`config.mk`:
```
export PLATFORM = asap7
export DESIGN_NAME = puf_measure_ctrl_flat
export DESIGN_NICKNAME = d
export VERILOG_FILES = /design/src/rtl/puf_pkg.sv /design/src/rtl/puf_measure_ctrl_if.sv /design/src/rtl/puf_window_timer.sv /design/src/rtl/puf_measure_ctrl.sv /design/src/flat_wrapper.sv
export SDC_FILE = /design/constraint.sdc
export NUM_CORES = 1
export LEC_CHECK = 0
export ABC_CLOCK_PERIOD_IN_PS = 554
export BUFFER_PORTS_ARGS = -buffer_cell BUFx2_ASAP7_75t_R
export CAP_MARGIN = 40
export CORE_UTILIZATION = 55
export CORNER = WC
export CTS_BUF_LIST = BUFx4_ASAP7_75t_R BUFx8_ASAP7_75t_R
export DETAILED_ROUTE_END_ITERATION = 8
export PLACE_DENSITY_LB_ADDON = 0.3
export SLEW_MARGIN = 30
export SYNTH_ARGS = -nofsm -noshare
export SYNTH_HDL_FRONTEND = slang
export SYNTH_SLANG_ARGS = --single-unit
```
`constraint.sdc`:
```
# times in ps, capacitances in fF
create_clock -name clk -period 554 [get_ports clk]
set_input_delay 110.8 -clock clk [delete_from_list [all_inputs] [get_ports clk]]
set_output_delay 110.8 -clock clk [all_outputs]
set_load 3 [all_outputs]
```
`src/rtl/puf_pkg.sv`:
```
// Shared types and constants for the PUF measurement sequencer.
package puf_pkg;

    // Sequencer states: one bit is measured per CLEAR..SAMPLE loop.
    typedef enum logic [2:0] {
        ST_IDLE,
        ST_CLEAR,
        ST_RUN,
        ST_SETTLE,
        ST_SAMPLE,
        ST_DONE
    } puf_state_t;

    localparam int CLEAR_CYCLES          = 2;
    localparam int DEF_WIN_CYCLES        = 64;
    localparam int DEF_SETTLE_CYCLES     = 4;
    localparam int DEF_NBITS             = 8;

    localparam int CHAL_W                = 5;   // challenge select width
    localparam int CNT_W                 = 8;   // ring-oscillator count width
    localparam int RESP_W                = 8;   // response word width
    localparam int TIE_W                 = 4;   // saturating tie counter width
    localparam int K_W                   = 3;   // bit index width

    // Largest of three durations; sizes the shared window timer.
    function automatic int max3(input int a, input int b, input int c);
        int m;
        m = (a > b) ? a : b;
        return (m > c) ? m : c;
    endfunction

endpackage

```
`src/rtl/puf_measure_ctrl_if.sv`:
```
// Request/response side of the measurement sequencer.
interface puf_measure_ctrl_if;
    import puf_pkg::*;

    logic              start;
    logic [CHAL_W-1:0] chal_base;
    logic              busy;
    logic              resp_valid;
    logic              resp_ready;
    logic [RESP_W-1:0] resp;
    logic [TIE_W-1:0]  tie_cnt;

    // Requester / response consumer
    modport master (
        output start, chal_base, resp_ready,
        input  busy, resp_valid, resp, tie_cnt
    );

    // Sequencer
    modport slave (
        input  start, chal_base, resp_ready,
        output busy, resp_valid, resp, tie_cnt
    );
endinterface

```
`src/rtl/puf_window_timer.sv`:
```
// Loadable down-counter shared by the CLEAR, RUN and SETTLE phases.
// Loading N makes done assert during the Nth cycle after the load edge,
// so a state that loads N on entry and leaves on done lasts N cycles.
module puf_window_timer #(
    parameter int CNT_BITS = 7
) (
    input  logic                clk,
    input  logic                rst_n,
    input  logic                load,
    input  logic [CNT_BITS-1:0] load_val,
    output logic                done
);

    logic [CNT_BITS-1:0] cnt_reg;

    // Load on request, otherwise count down and park at zero.
    always_ff @(posedge clk or negedge rst_n) begin
        if (!rst_n) begin
            cnt_reg <= '0;
        end else if (load) begin
            cnt_reg <= load_val;
        end else if (cnt_reg != '0) begin
            cnt_reg <= cnt_reg - CNT_BITS'(1);
        end
    end

    assign done = (cnt_reg == CNT_BITS'(1));

endmodule

```
`src/rtl/puf_measure_ctrl.sv`:
```
// Measurement sequencer for a dual ring-oscillator PUF. For each of NBITS
// consecutive challenges it clears the counters, runs the oscillators for
// a timed window, lets the counts settle, samples them and records one
// response bit (cnt_a > cnt_b). The finished word is offered on a
// valid/ready handshake. All outputs come straight from flops.
module puf_measure_ctrl
    import puf_pkg::*;
#(
    parameter int WIN_CYCLES    = DEF_WIN_CYCLES,
    parameter int SETTLE_CYCLES = DEF_SETTLE_CYCLES,
    parameter int NBITS         = DEF_NBITS
) (
    input  logic               clk,
    input  logic               rst_n,
    puf_measure_ctrl_if.slave  ctl,
    output logic [CHAL_W-1:0]  sel,
    output logic               osc_en,
    output logic               cnt_clr,
    input  logic [CNT_W-1:0]   cnt_a,
    input  logic [CNT_W-1:0]   cnt_b
);

    localparam int TMR_MAX = max3(WIN_CYCLES, SETTLE_CYCLES, CLEAR_CYCLES);
    localparam int TMR_W   = $clog2(TMR_MAX + 1);

    localparam logic [TMR_W-1:0] CLR_LOAD = TMR_W'(CLEAR_CYCLES);
    localparam logic [TMR_W-1:0] WIN_LOAD = TMR_W'(WIN_CYCLES);
    localparam logic [TMR_W-1:0] STL_LOAD = TMR_W'(SETTLE_CYCLES);
    localparam logic [K_W-1:0]   LAST_K   = K_W'(NBITS - 1);

    puf_state_t          state_reg, state_next;
    logic [CHAL_W-1:0]   chal_reg;
    logic [K_W-1:0]      k_reg;
    logic [RESP_W-1:0]   resp_reg;
    logic [TIE_W-1:0]    tie_reg;
    logic [CNT_W-1:0]    cnt_a_reg, cnt_b_reg;
    logic [CHAL_W-1:0]   sel_reg, sel_next;
    logic                osc_en_reg, cnt_clr_reg, busy_reg, valid_reg;

    logic                timer_load;
    logic [TMR_W-1:0]    timer_val;
    logic                timer_done;

    logic [RESP_W-1:0]   bit_sel;
    logic                a_gt_b, a_eq_b;
    logic                start_acc;

    puf_window_timer #(
        .CNT_BITS (TMR_W)
    ) u_timer (
        .clk      (clk),
        .rst_n    (rst_n),
        .load     (timer_load),
        .load_val (timer_val),
        .done     (timer_done)
    );

    assign start_acc = (state_reg == ST_IDLE) && ctl.start;
    assign a_gt_b    = (cnt_a_reg > cnt_b_reg);
    assign a_eq_b    = (cnt_a_reg == cnt_b_reg);

    // One-hot lane for the current bit; lanes at or above NBITS never set.
    genvar gi;
    generate
        for (gi = 0; gi < RESP_W; gi++) begin : g_bit_sel
            if (gi < NBITS) begin : g_live
                assign bit_sel[gi] = (k_reg == K_W'(gi));
            end else begin : g_dead
                assign bit_sel[gi] = 1'b0;
            end
        end
    endgenerate

    // Next-state logic and timer reload on entry to each timed phase.
    always_comb begin
        state_next = state_reg;
        timer_load = 1'b0;
        timer_val  = '0;
        case (state_reg)
            ST_IDLE: begin
                if (ctl.start) begin
                    state_next = ST_CLEAR;
                    timer_load = 1'b1;
                    timer_val  = CLR_LOAD;
                end
            end
            ST_CLEAR: begin
                if (timer_done) begin
                    state_next = ST_RUN;
                    timer_load = 1'b1;
                    timer_val  = WIN_LOAD;
                end
            end
            ST_RUN: begin
                if (timer_done) begin
                    state_next = ST_SETTLE;
                    timer_load = 1'b1;
                    timer_val  = STL_LOAD;
                end
            end
            ST_SETTLE: begin
                if (timer_done) begin
                    state_next = ST_SAMPLE;
                end
            end
            ST_SAMPLE: begin
                if (k_reg == LAST_K) begin
                    state_next = ST_DONE;
                end else begin
                    state_next = ST_CLEAR;
                    timer_load = 1'b1;
                    timer_val  = CLR_LOAD;
                end
            end
            ST_DONE: begin
                if (ctl.resp_ready) begin
                    state_next = ST_IDLE;
                end
            end
            default: begin
                state_next = ST_IDLE;
            end
        endcase
    end

    // Challenge for the bit about to start: base on a new request, else base+k+1.
    always_comb begin
        sel_next = sel_reg;
        if (start_acc) begin
            sel_next = ctl.chal_base;
        end else if (state_reg == ST_SAMPLE && state_next == ST_CLEAR) begin
            sel_next = chal_reg + CHAL_W'(k_reg) + CHAL_W'(1);
        end
    end

    // State register.
    always_ff @(posedge clk or negedge rst_n) begin
        if (!rst_n) begin
            state_reg <= ST_IDLE;
        end else begin
            state_reg <= state_next;
        end
    end

    // Request latch, count capture and response/tie accumulation.
    always_ff @(posedge clk or negedge rst_n) begin
        if (!rst_n) begin
            chal_reg  <= '0;
            k_reg     <= '0;
            resp_reg  <= '0;
            tie_reg   <= '0;
            cnt_a_reg <= '0;
            cnt_b_reg <= '0;
        end else begin
            if (start_acc) begin
                chal_reg <= ctl.chal_base;
                k_reg    <= '0;
                resp_reg <= '0;
                tie_reg  <= '0;
            end
            // Counts are frozen by the end of SETTLE; capture on the way into SAMPLE.
            if (state_reg == ST_SETTLE && state_next == ST_SAMPLE) begin
                cnt_a_reg <= cnt_a;
                cnt_b_reg <= cnt_b;
            end
            if (state_reg == ST_SAMPLE) begin
                resp_reg <= resp_reg | (bit_sel & {RESP_W{a_gt_b}});
                if (a_eq_b && (tie_reg != {TIE_W{1'b1}})) begin
                    tie_reg <= tie_reg + TIE_W'(1);
                end
                if (state_next == ST_CLEAR) begin
                    k_reg <= k_reg + K_W'(1);
                end
            end
        end
    end

    // Registered outputs decoded from the upcoming state.
    always_ff @(posedge clk or negedge rst_n) begin
        if (!rst_n) begin
            sel_reg     <= '0;
            osc_en_reg  <= 1'b0;
            cnt_clr_reg <= 1'b0;
            busy_reg    <= 1'b0;
            valid_reg   <= 1'b0;
        end else begin
            sel_reg     <= sel_next;
            osc_en_reg  <= (state_next == ST_RUN);
            cnt_clr_reg <= (state_next == ST_CLEAR);
            busy_reg    <= (state_next != ST_IDLE);
            valid_reg   <= (state_next == ST_DONE);
        end
    end

    assign sel            = sel_reg;
    assign osc_en         = osc_en_reg;
    assign cnt_clr        = cnt_clr_reg;
    assign ctl.busy       = busy_reg;
    assign ctl.resp_valid = valid_reg;
    assign ctl.resp       = resp_reg;
    assign ctl.tie_cnt    = tie_reg;

endmodule

```
`src/flat_wrapper.sv`:
```
// flat-port wrapper written by rule: the top's interface ports become plain ports
module puf_measure_ctrl_flat import puf_pkg::*;
#(
    parameter int WIN_CYCLES    = DEF_WIN_CYCLES,
    parameter int SETTLE_CYCLES = DEF_SETTLE_CYCLES,
    parameter int NBITS         = DEF_NBITS
)
  (clk, rst_n, sel, osc_en, cnt_clr, cnt_a, cnt_b, ctl_start, ctl_chal_base, ctl_resp_ready, ctl_busy, ctl_resp_valid, ctl_resp, ctl_tie_cnt);
  puf_measure_ctrl_if ctl_i ();
  input  logic clk;
  input  logic rst_n;
  output logic [CHAL_W-1:0] sel;
  output logic osc_en;
  output logic cnt_clr;
  input  logic [CNT_W-1:0] cnt_a;
  input  logic [CNT_W-1:0] cnt_b;
  input wire logic [$bits(ctl_i.start)-1:0] ctl_start;
  input wire logic [$bits(ctl_i.chal_base)-1:0] ctl_chal_base;
  input wire logic [$bits(ctl_i.resp_ready)-1:0] ctl_resp_ready;
  output wire logic [$bits(ctl_i.busy)-1:0] ctl_busy;
  output wire logic [$bits(ctl_i.resp_valid)-1:0] ctl_resp_valid;
  output wire logic [$bits(ctl_i.resp)-1:0] ctl_resp;
  output wire logic [$bits(ctl_i.tie_cnt)-1:0] ctl_tie_cnt;
  assign ctl_i.start = ctl_start;
  assign ctl_i.chal_base = ctl_chal_base;
  assign ctl_i.resp_ready = ctl_resp_ready;
  assign ctl_busy = ctl_i.busy;
  assign ctl_resp_valid = ctl_i.resp_valid;
  assign ctl_resp = ctl_i.resp;
  assign ctl_tie_cnt = ctl_i.tie_cnt;
  puf_measure_ctrl #(.WIN_CYCLES(WIN_CYCLES), .SETTLE_CYCLES(SETTLE_CYCLES), .NBITS(NBITS)) u_core (.clk(clk), .rst_n(rst_n), .ctl(ctl_i), .sel(sel), .osc_en(osc_en), .cnt_clr(cnt_clr), .cnt_a(cnt_a), .cnt_b(cnt_b));
endmodule
```
---- Word-level counts from Yosys, hierarchy flattened ----
Cells that the tools add are included.
cells by class
  bitwise gates (word level) .............. 2
  magnitude comparators ................... 1
  $add $sub $neg .......................... 5
  reduce and logical (&&, ||, !) cells .... 12
  muxes and demuxes ....................... 28
  eq/ne operators ......................... 19
operator list
  operator                                                            number
  3-bit two-way mux                                                   10
  7-bit case mux with 4 select lines                                  1
  3-bit == test, second input constant                                8
  7-bit two-way mux                                                   3
  3-bit case mux with 6 select lines                                  1
  8-bit two-way mux                                                   2
  3-bit by 2-bit == test with 1-bit output, second input constant     5
  4-bit two-way mux                                                   3
  5-bit two-way mux                                                   2
  3-bit by 1-bit == test with 1-bit output, second input constant     3
  8-bit AND                                                           1
  8-bit == test                                                       1
  8-bit greater-than comparator                                       1
  8-bit bitwise OR                                                    1
  7-bit by 1-bit == test with 1-bit output, second input constant     1
  7-bit nonzero test                                                  1
  7-bit by 1-bit subtractor with 7-bit output, second input constant  1
  3-bit zero test                                                     2
  2-bit nonzero test                                                  3
  5-bit by 1-bit adder with 5-bit output, second input constant       1
  5-bit by 3-bit adder with 5-bit output                              1
  4-bit by 1-bit adder with 4-bit output, second input constant       1
  1-bit logical AND                                                   4
  2-bit two-way mux                                                   2
  6 further kinds                                                     8
word-level totals
  input bits .............................. 25
  register bits ........................... 55
  output and inout port bits .............. 21
  word-level logic and storage cells ...... 80

---- Longest topological paths before layout ----
Gate-level depths: netlist of run 1.
  depth in word-level cells ............... 7
  gate-level depth with buffers ........... 10
  depth with buffers taken out ............ 9

---- By module ----
Synthesis of run 1 repeated with hierarchy kept, for this count alone.
second synthesis, totals
  cells, all modules ...................... 300
  area, all modules ....................... 43.798 um2
modules (own cells, without submodules)
  module            seq. area each (um2)  cells each  area each (um2)  times used
  puf_measure_ctrl  18.196                258         37.208           1
  puf_window_timer  2.654                 42          6.590            1

---- Least setup slack after synthesis of run 1 ----
Ideal clock, no wire load.
  path kind ............................... register to register
  from .................................... register u_core.k_reg[1]
  to ...................................... register u_core.sel_reg[4] (netlist: u_core.sel[4])
  clock period less this slack ............ 464.1 ps
  cell stages (with the launch flop) ...... 10
  data arrival time ....................... 426.7 ps
  setup time .............................. 37.4 ps
  setup slack ............................. 89.9 ps
  buffers on the path ..................... 0
  required time ........................... 516.6 ps
  path through ............................ DFFASRHQNx1 -> INVx1 -> FAx1 -> INVx1 -> FAx1 -> NOR2x1 -> XNOR2x2 -> NAND2x1 -> OA211x2 -> AOI21x1
between the ends
  word-level cells in the longest chain between the ends .. 6
  elaborated cells between the ends (all ways) .. 10
  classes of those cells .................. 2 x add/sub; 2 x eq/ne; 4 x mux; 2 x reduce/logical
RTL lines
  element                                                                         RTL line                 text
  start, declared                                                                 puf_measure_ctrl.sv:33   logic [K_W-1:0] k_reg;
  start signal, assigned                                                          puf_measure_ctrl.sv:172  k_reg <= k_reg + K_W'(1);
  branches (longest 6 deep; another with 5-bit by 3-bit adder with 5-bit output)  -
  end signal, assigned                                                            puf_measure_ctrl.sv:187  sel_reg <= sel_next;
  end, declared                                                                   puf_measure_ctrl.sv:37   logic [CHAL_W-1:0] sel_reg, sel_next;
Several ways; the timed one is not identified. The select of a mux whose other input is x is not followed.
A chain may end at the register's enable or synchronous reset.

---- Final worst setup path of run 1 ----
  from .................................... register u_core.k_reg[0]
  to ...................................... register u_core.sel_reg[4] (netlist: u_core.sel[4])
Same word-level chain as after synthesis.

==> out/results.txt, run 1 <==
status: finished, final reports clean
largest net degree at the start of global routing: 31
CP max stage cell: DFFASRHQNx1
maximum buffer depth of the clock tree: 2
worst-path cell chain: NAND2x1 > FAx1 > INVx1 > FAx1 > NOR2x1 > XNOR2x2 > NAND2x1 > OA211x2 > AOI21x1
Crit Path Category: reg -> reg
Mean Syn Cell Area: 0.145 µm²
CP Data Required Time: 614 ps
Yosys cell types: 36
die width: 10.9 µm
CP startpoint kind: flip-flop
ratio of cells with drive above 1 in the final layout: 31.0%
ys flop type: DFFASRHQNx1
port bufs: 45
RSZ-0062 raised after global routing: no
# Post-CTS Setup Buffers: 0
vias in the first global route: 2723
drt drc: 0
Antenna Cells: 0
# hold bufs at CTS: 0
Placed Area: 49.9 µm²
Routed WL per cell: 1.60 µm
Worst VDD drop: 0.964 mV
initial core utilization: 57.1%
H-tree depth: 2
die outline height: 10.9 µm
Finished Cell Area: 50.7 µm²
layout overhead on the synthesized area: 16.2%
Synth Instances: 302
max incr delay on CP: 135 ps
final WL: 731 µm
Max FO, Critical Path: 9
Layout Nets: 419
DP HPWL: 572 µm
Skew-Pair Late Insertion Delay: 87 ps
Final Hold Violating Endpoints: 0
Hold Crit Class: in -> async
Reg clk slew, reported paths: 47 ps
core area: 76.5 µm²
first-pass GRT wire length: 1210 µm
YS warnings: 1
Max Slew Vio Count: 0
Yosys reg bits: 55
number of iterations in the first detailed-routing pass: 4
Max Clk Rate: 2.12 GHz
GRT Resource Usage Total: 7.62%
Seq/Total Area, Yosys: 47.8%
Setup TNS: 0 ps
CP Capture Type: flip-flop
FFs w/ async S/R, synth: 100%
Core Rows: 32
Routed Antenna Nets: 0
Layout Skew: 7.82 ps
arrival time at the worst endpoint: 533 ps
CTS tree: done
Slew Limit Headroom: 45.4%
routed via count: 2962
total CTS buffers: 5
Final Cycle Share: 85.3%
worst-margin pin slew: 175 ps
Post-Syn Area: 43.7 µm²
GP Congestion: 0.548
Period minus WS final: 472 ps
Die Area: 119 µm²
I/O pin total: 46
total gr overflow: 0
initial DRC count: 80
CTS sink cnt: 55
leading cell types in the layout, fill and taps excluded: 55 x DFFASRHQNx1, 55 x TIEHIx1, 49 x BUFx2
CTS root buffer: BUFx4
pwr/cell area: 2220 nW/µm²
Max-Cap Viols: 0
routed vias/inst: 6.48
Leak: 581 nW
# setup viols final: 0
number of gates resized after cts: 0
## path summary, 6_finish.rpt
path | start | to | slack (ps) | cells after the start
max in group asynchronous | rst_n | u_core.k_reg[0] | 349 | 2
worst min register to register | u_core.ctl.tie_cnt[3] | u_core.ctl.tie_cnt[3] | 90 | 1
worst min-delay path | rst_n | u_core.cnt_a_reg[6] | 43 | 1
worst max register to register | u_core.k_reg[0] | u_core.sel[4] | 82 | 9
worst max-delay path | u_core.k_reg[0] | u_core.sel[4] | 82 | 9
min in group clk | cnt_a[4] | u_core.cnt_a_reg[4] | 47 | 2
## critical path: cells and delay by family (launching register included)
family	cells	cell delay (ps)
AO/OA/AOI/OAI	2	78
XOR/XNOR	1	48
adder cells (fa/ha/maj)	2	86
buffers and inverters	1	27
flip-flops	1	135
AND/OR/NAND/NOR	3	75
## cell type report
cell class | instances | area (µm²)
multi-input combinational | 175 | 18.9
clock buffer | 6 | 0.685
clock inverter | 2 | 0.131
tap | 64 | 1.87
tie | 55 | 2.41
timing repair buffer | 51 | 3.75
sequential | 55 | 20.8
inverter | 49 | 2.16
fill | 422 | 25.8
## power breakdown
part	total (mW)	internal [mW]	switching, mW
combinational	0.00803	0.00246	0.00512
sequential	0.0575	0.0572	0.000203
clock	0.0468	0.0186	0.0282
total	0.112	0.0782	0.0335
## routing by layer
metal  routed length [µm]  part of all wire (%)  track usage (%)  vias to the layer above
M2                    261                    36             17.1                     1644
M3                    371                    51             15.2                      165
M5                     31                   4.2             2.74                        0
M7                      0                     0                0                        -
M6                      0                     0                0                        0
M4                     66                   9.0             2.24                       30
M1                      -                     -                -                     1123
## cells by family (layout without fill, tap and decap cells)
family / Yosys count / after routing / share of synthesized area (%)
XOR/XNOR: 15 / 15 / 5.51
buffers and inverters: 71 / 108 / 8.88
adder cells (fa/ha/maj): 3 / 3 / 1.24
other: 1 / 55 / 0.100
AND/OR/NAND/NOR: 85 / 85 / 18.3
AO/OA/AOI/OAI: 72 / 72 / 18.2
flip-flops: 55 / 55 / 47.8
## stage by stage
step / setup slack, ps / utilization, % / total power [mW] / instances / hold slack, ps
2_1_floorplan: 89.9 / - / 0.0628 / 356 / 82.6
3_3_place_gp: 86.6 / 65.2 / 0.0674 / 449 / 88.7
3_5_place_dp: 81.5 / 65.2 / 0.0674 / 449 / 91.9
4_1_cts: 80.1 / 66.3 / 0.112 / 457 / 47.5
5_1_grt: 66.4 / 66.3 / 0.115 / 457 / 44.0
6_report: 81.6 / 66.3 / 0.112 / 457 / 43.0
## cells in the mapped netlist, drive strengths merged, types with 8 or more instances
cell | n | area [µm²]
BUF | 22 | 1.72
INV | 49 | 2.16
AND2 | 17 | 1.72
NOR2 | 10 | 0.933
AND3 | 13 | 1.14
AO32 | 15 | 1.75
DFFASRHQN | 55 | 20.8
XNOR2 | 13 | 2.08
OA21 | 15 | 1.53
NAND2 | 23 | 2.01
AND4 | 8 | 0.816
AO21 | 23 | 2.07
Note: power is estimated with default switching activity, not from simulation.
==> inputs of run 2 (changes only) <==
--- a/config.mk
+++ b/config.mk
@@ -8,7 +8,9 @@
 export ABC_CLOCK_PERIOD_IN_PS = 554
 export BUFFER_PORTS_ARGS = -buffer_cell BUFx2_ASAP7_75t_R
 export CAP_MARGIN = 40
-export CORE_UTILIZATION = 55
+export CORE_ASPECT_RATIO = 1.1
+export CORE_MARGIN = 0.5
+export CORE_UTILIZATION = 29
 export CORNER = WC
 export CTS_BUF_LIST = BUFx4_ASAP7_75t_R BUFx8_ASAP7_75t_R
 export DETAILED_ROUTE_END_ITERATION = 8
==> run 2 against run 1 <==
Compared with the run above: clock-buffer cell count is 1 higher; via count is 0.34% lower; final area is 2.9% higher; worst hold slack worse by 28 ps; setup slack worse by 7.8 ps; utilization is 31 points lower; cell count is 7.0% higher.
==> out/results.txt, run 2 (synthesized netlist as in run 1, its figures left out) <==
status: finished, final reports clean
# setup viols final: 0
Clock power frac: 42.9%
M4 Wirelength: 41 µm
layout overhead on the synthesized area: 19.6%
initial core utilization: 29.6%
total CTS buffers: 5
M2 Routed Length: 329 µm
worst flop-to-flop path startpoint: u_core.k_reg[0]
Skew-Pair Late Insertion Delay: 86 ps
I/O pin total: 46
Reg clk slew, reported paths: 45 ps
Layout Nets: 421
WL M3: 390 µm
final WL: 784 µm
core area: 147 µm²
number of iterations in the first detailed-routing pass: 5
Die Area: 176 µm²
initial DRC count: 61
Routed Antenna Nets: 0
GP Congestion: 0.544
RSZ-0062 raised after global routing: no
Antenna Cells: 0
worst-margin pin slew: 161 ps
# hold bufs at CTS: 0
Leak: 594 nW
# Post-CTS Setup Buffers: 0
maximum buffer depth of the clock tree: 2
routed via count: 2952
routed vias/inst: 6.04
Final Hold Violating Endpoints: 0
Slew Limit Headroom: 49.8%
Max Clk Rate: 2.08 GHz
overall power: 116 µW
CTS sink cnt: 55
die outline height: 13.9 µm
total gr overflow: 0
Hold Crit Class: in -> async
P_sw: 34.2 µW
FILL cells: 713
Comb pwr share: 7.7%
DP HPWL: 598 µm
leading cell types in the layout, fill and taps excluded: 55 x DFFASRHQNx1, 55 x TIEHIx1, 49 x BUFx2
ratio of cells with drive above 1 in the final layout: 31.4%
max incr delay on CP: 142 ps
CP max stage cell: DFFASRHQNx1
Max FO, Critical Path: 12
Core Rows: 47
R2R depth: 5
switch share: 29.4%
drt drc: 0
Worst R2R End: u_core.u_timer.cnt_reg[2]
vias in the first global route: 2776
internal power: 81.4 µW
GRT Resource Usage Total: 5.61%
die width: 12.7 µm
Routed WL per cell: 1.60 µm
Reg power frac: 49.5%
CP startpoint kind: flip-flop
Period minus WS final: 480 ps
Max Slew Vio Count: 0
Final Cycle Share: 86.7%
worst-path cell chain: OR3x1 > AND3x1 > AOI211x1 > AO32x1 > OA21x2
CP startpoint: u_core.k_reg[0]
CP Capture Type: flip-flop
H-tree depth: 2
largest net degree at the start of global routing: 25
number of gates resized after cts: 0
Worst R2R Setup Slack: 74 ps
CP Data Required Time: 613 ps
Worst VDD drop: 0.887 mV
Max-Cap Viols: 0
Setup TNS: 0 ps
arrival time at the worst endpoint: 539 ps
Layout Skew: 6.33 ps
Crit Path Category: reg -> reg
CTS root buffer: BUFx4
CTS tree: done
port bufs: 45
first-pass GRT wire length: 1290 µm
pwr/cell area: 2230 nW/µm²
## run 2: critical path: cells and delay by family, from the launching register on
kind             cells  cell delay [ps]
flip-flops           1              142
AO/OA/AOI/OAI        3              149
AND/OR/NAND/NOR      2              160
## run 2: area by class of cell
| class | instances | area [µm²] | area share, % |
|---|---|---|---|
| inverters | 49 | 2.16 | 4.13 |
| multi-input cells | 175 | 18.9 | 36.2 |
| well taps | 94 | 2.74 | 5.25 |
| clock inverters | 1 | 0.102 | 0.196 |
| clock buffers | 7 | 0.787 | 1.51 |
| tie cells | 55 | 2.41 | 4.61 |
| flip-flops and latches | 55 | 20.8 | 39.9 |
| repair buffers | 53 | 4.27 | 8.18 |
## run 2: power by group through the flow
stage                     Combinational, mW  Sequential [mW]  Clock, mW
after floorplan                     0.00338           0.0595          0
after global placement              0.00804           0.0595          0
after detailed placement            0.00897           0.0595          0
after CTS                           0.00898           0.0575     0.0516
after global routing                0.00969           0.0575     0.0535
final                               0.00894           0.0575     0.0498
## run 2: worst max-delay path by stage
stage / endpoint / slack (ps) / cells after the start
2_1_floorplan: u_core.sel[4] / 90 / 9
3_3_place_gp: u_core.sel[4] / 85 / 9
3_5_place_dp: u_core.sel[4] / 81 / 9
4_1_cts: u_core.u_timer.cnt_reg[2] / 76 / 5
5_1_grt: u_core.u_timer.cnt_reg[2] / 54 / 5
6_report: u_core.u_timer.cnt_reg[2] / 74 / 5
## run 2: metrics by stage
stage               cells  util [%]  hold WS, ps  instance area [µm²]  setup WS (ps)
floorplan             356         -         82.6                 46.0           89.9
global placement      479      34.5         89.6                 50.8           85.0
detailed placement    481      34.8         89.2                 51.3           81.0
CTS                   489      35.4         14.3                 52.2           75.5
global route          489      35.4         11.4                 52.2           54.3
finish                489      35.4         15.4                 52.2           73.8
## run 2: routing by layer
layer	up-vias	track usage, %	part of all wire, %
M5	0	1.78	2.9
M3	129	11.0	50
M4	26	1.26	5.2
M2	1670	13.3	42
M6	0	0	0
M7	-	0	0
M1	1127	-	-
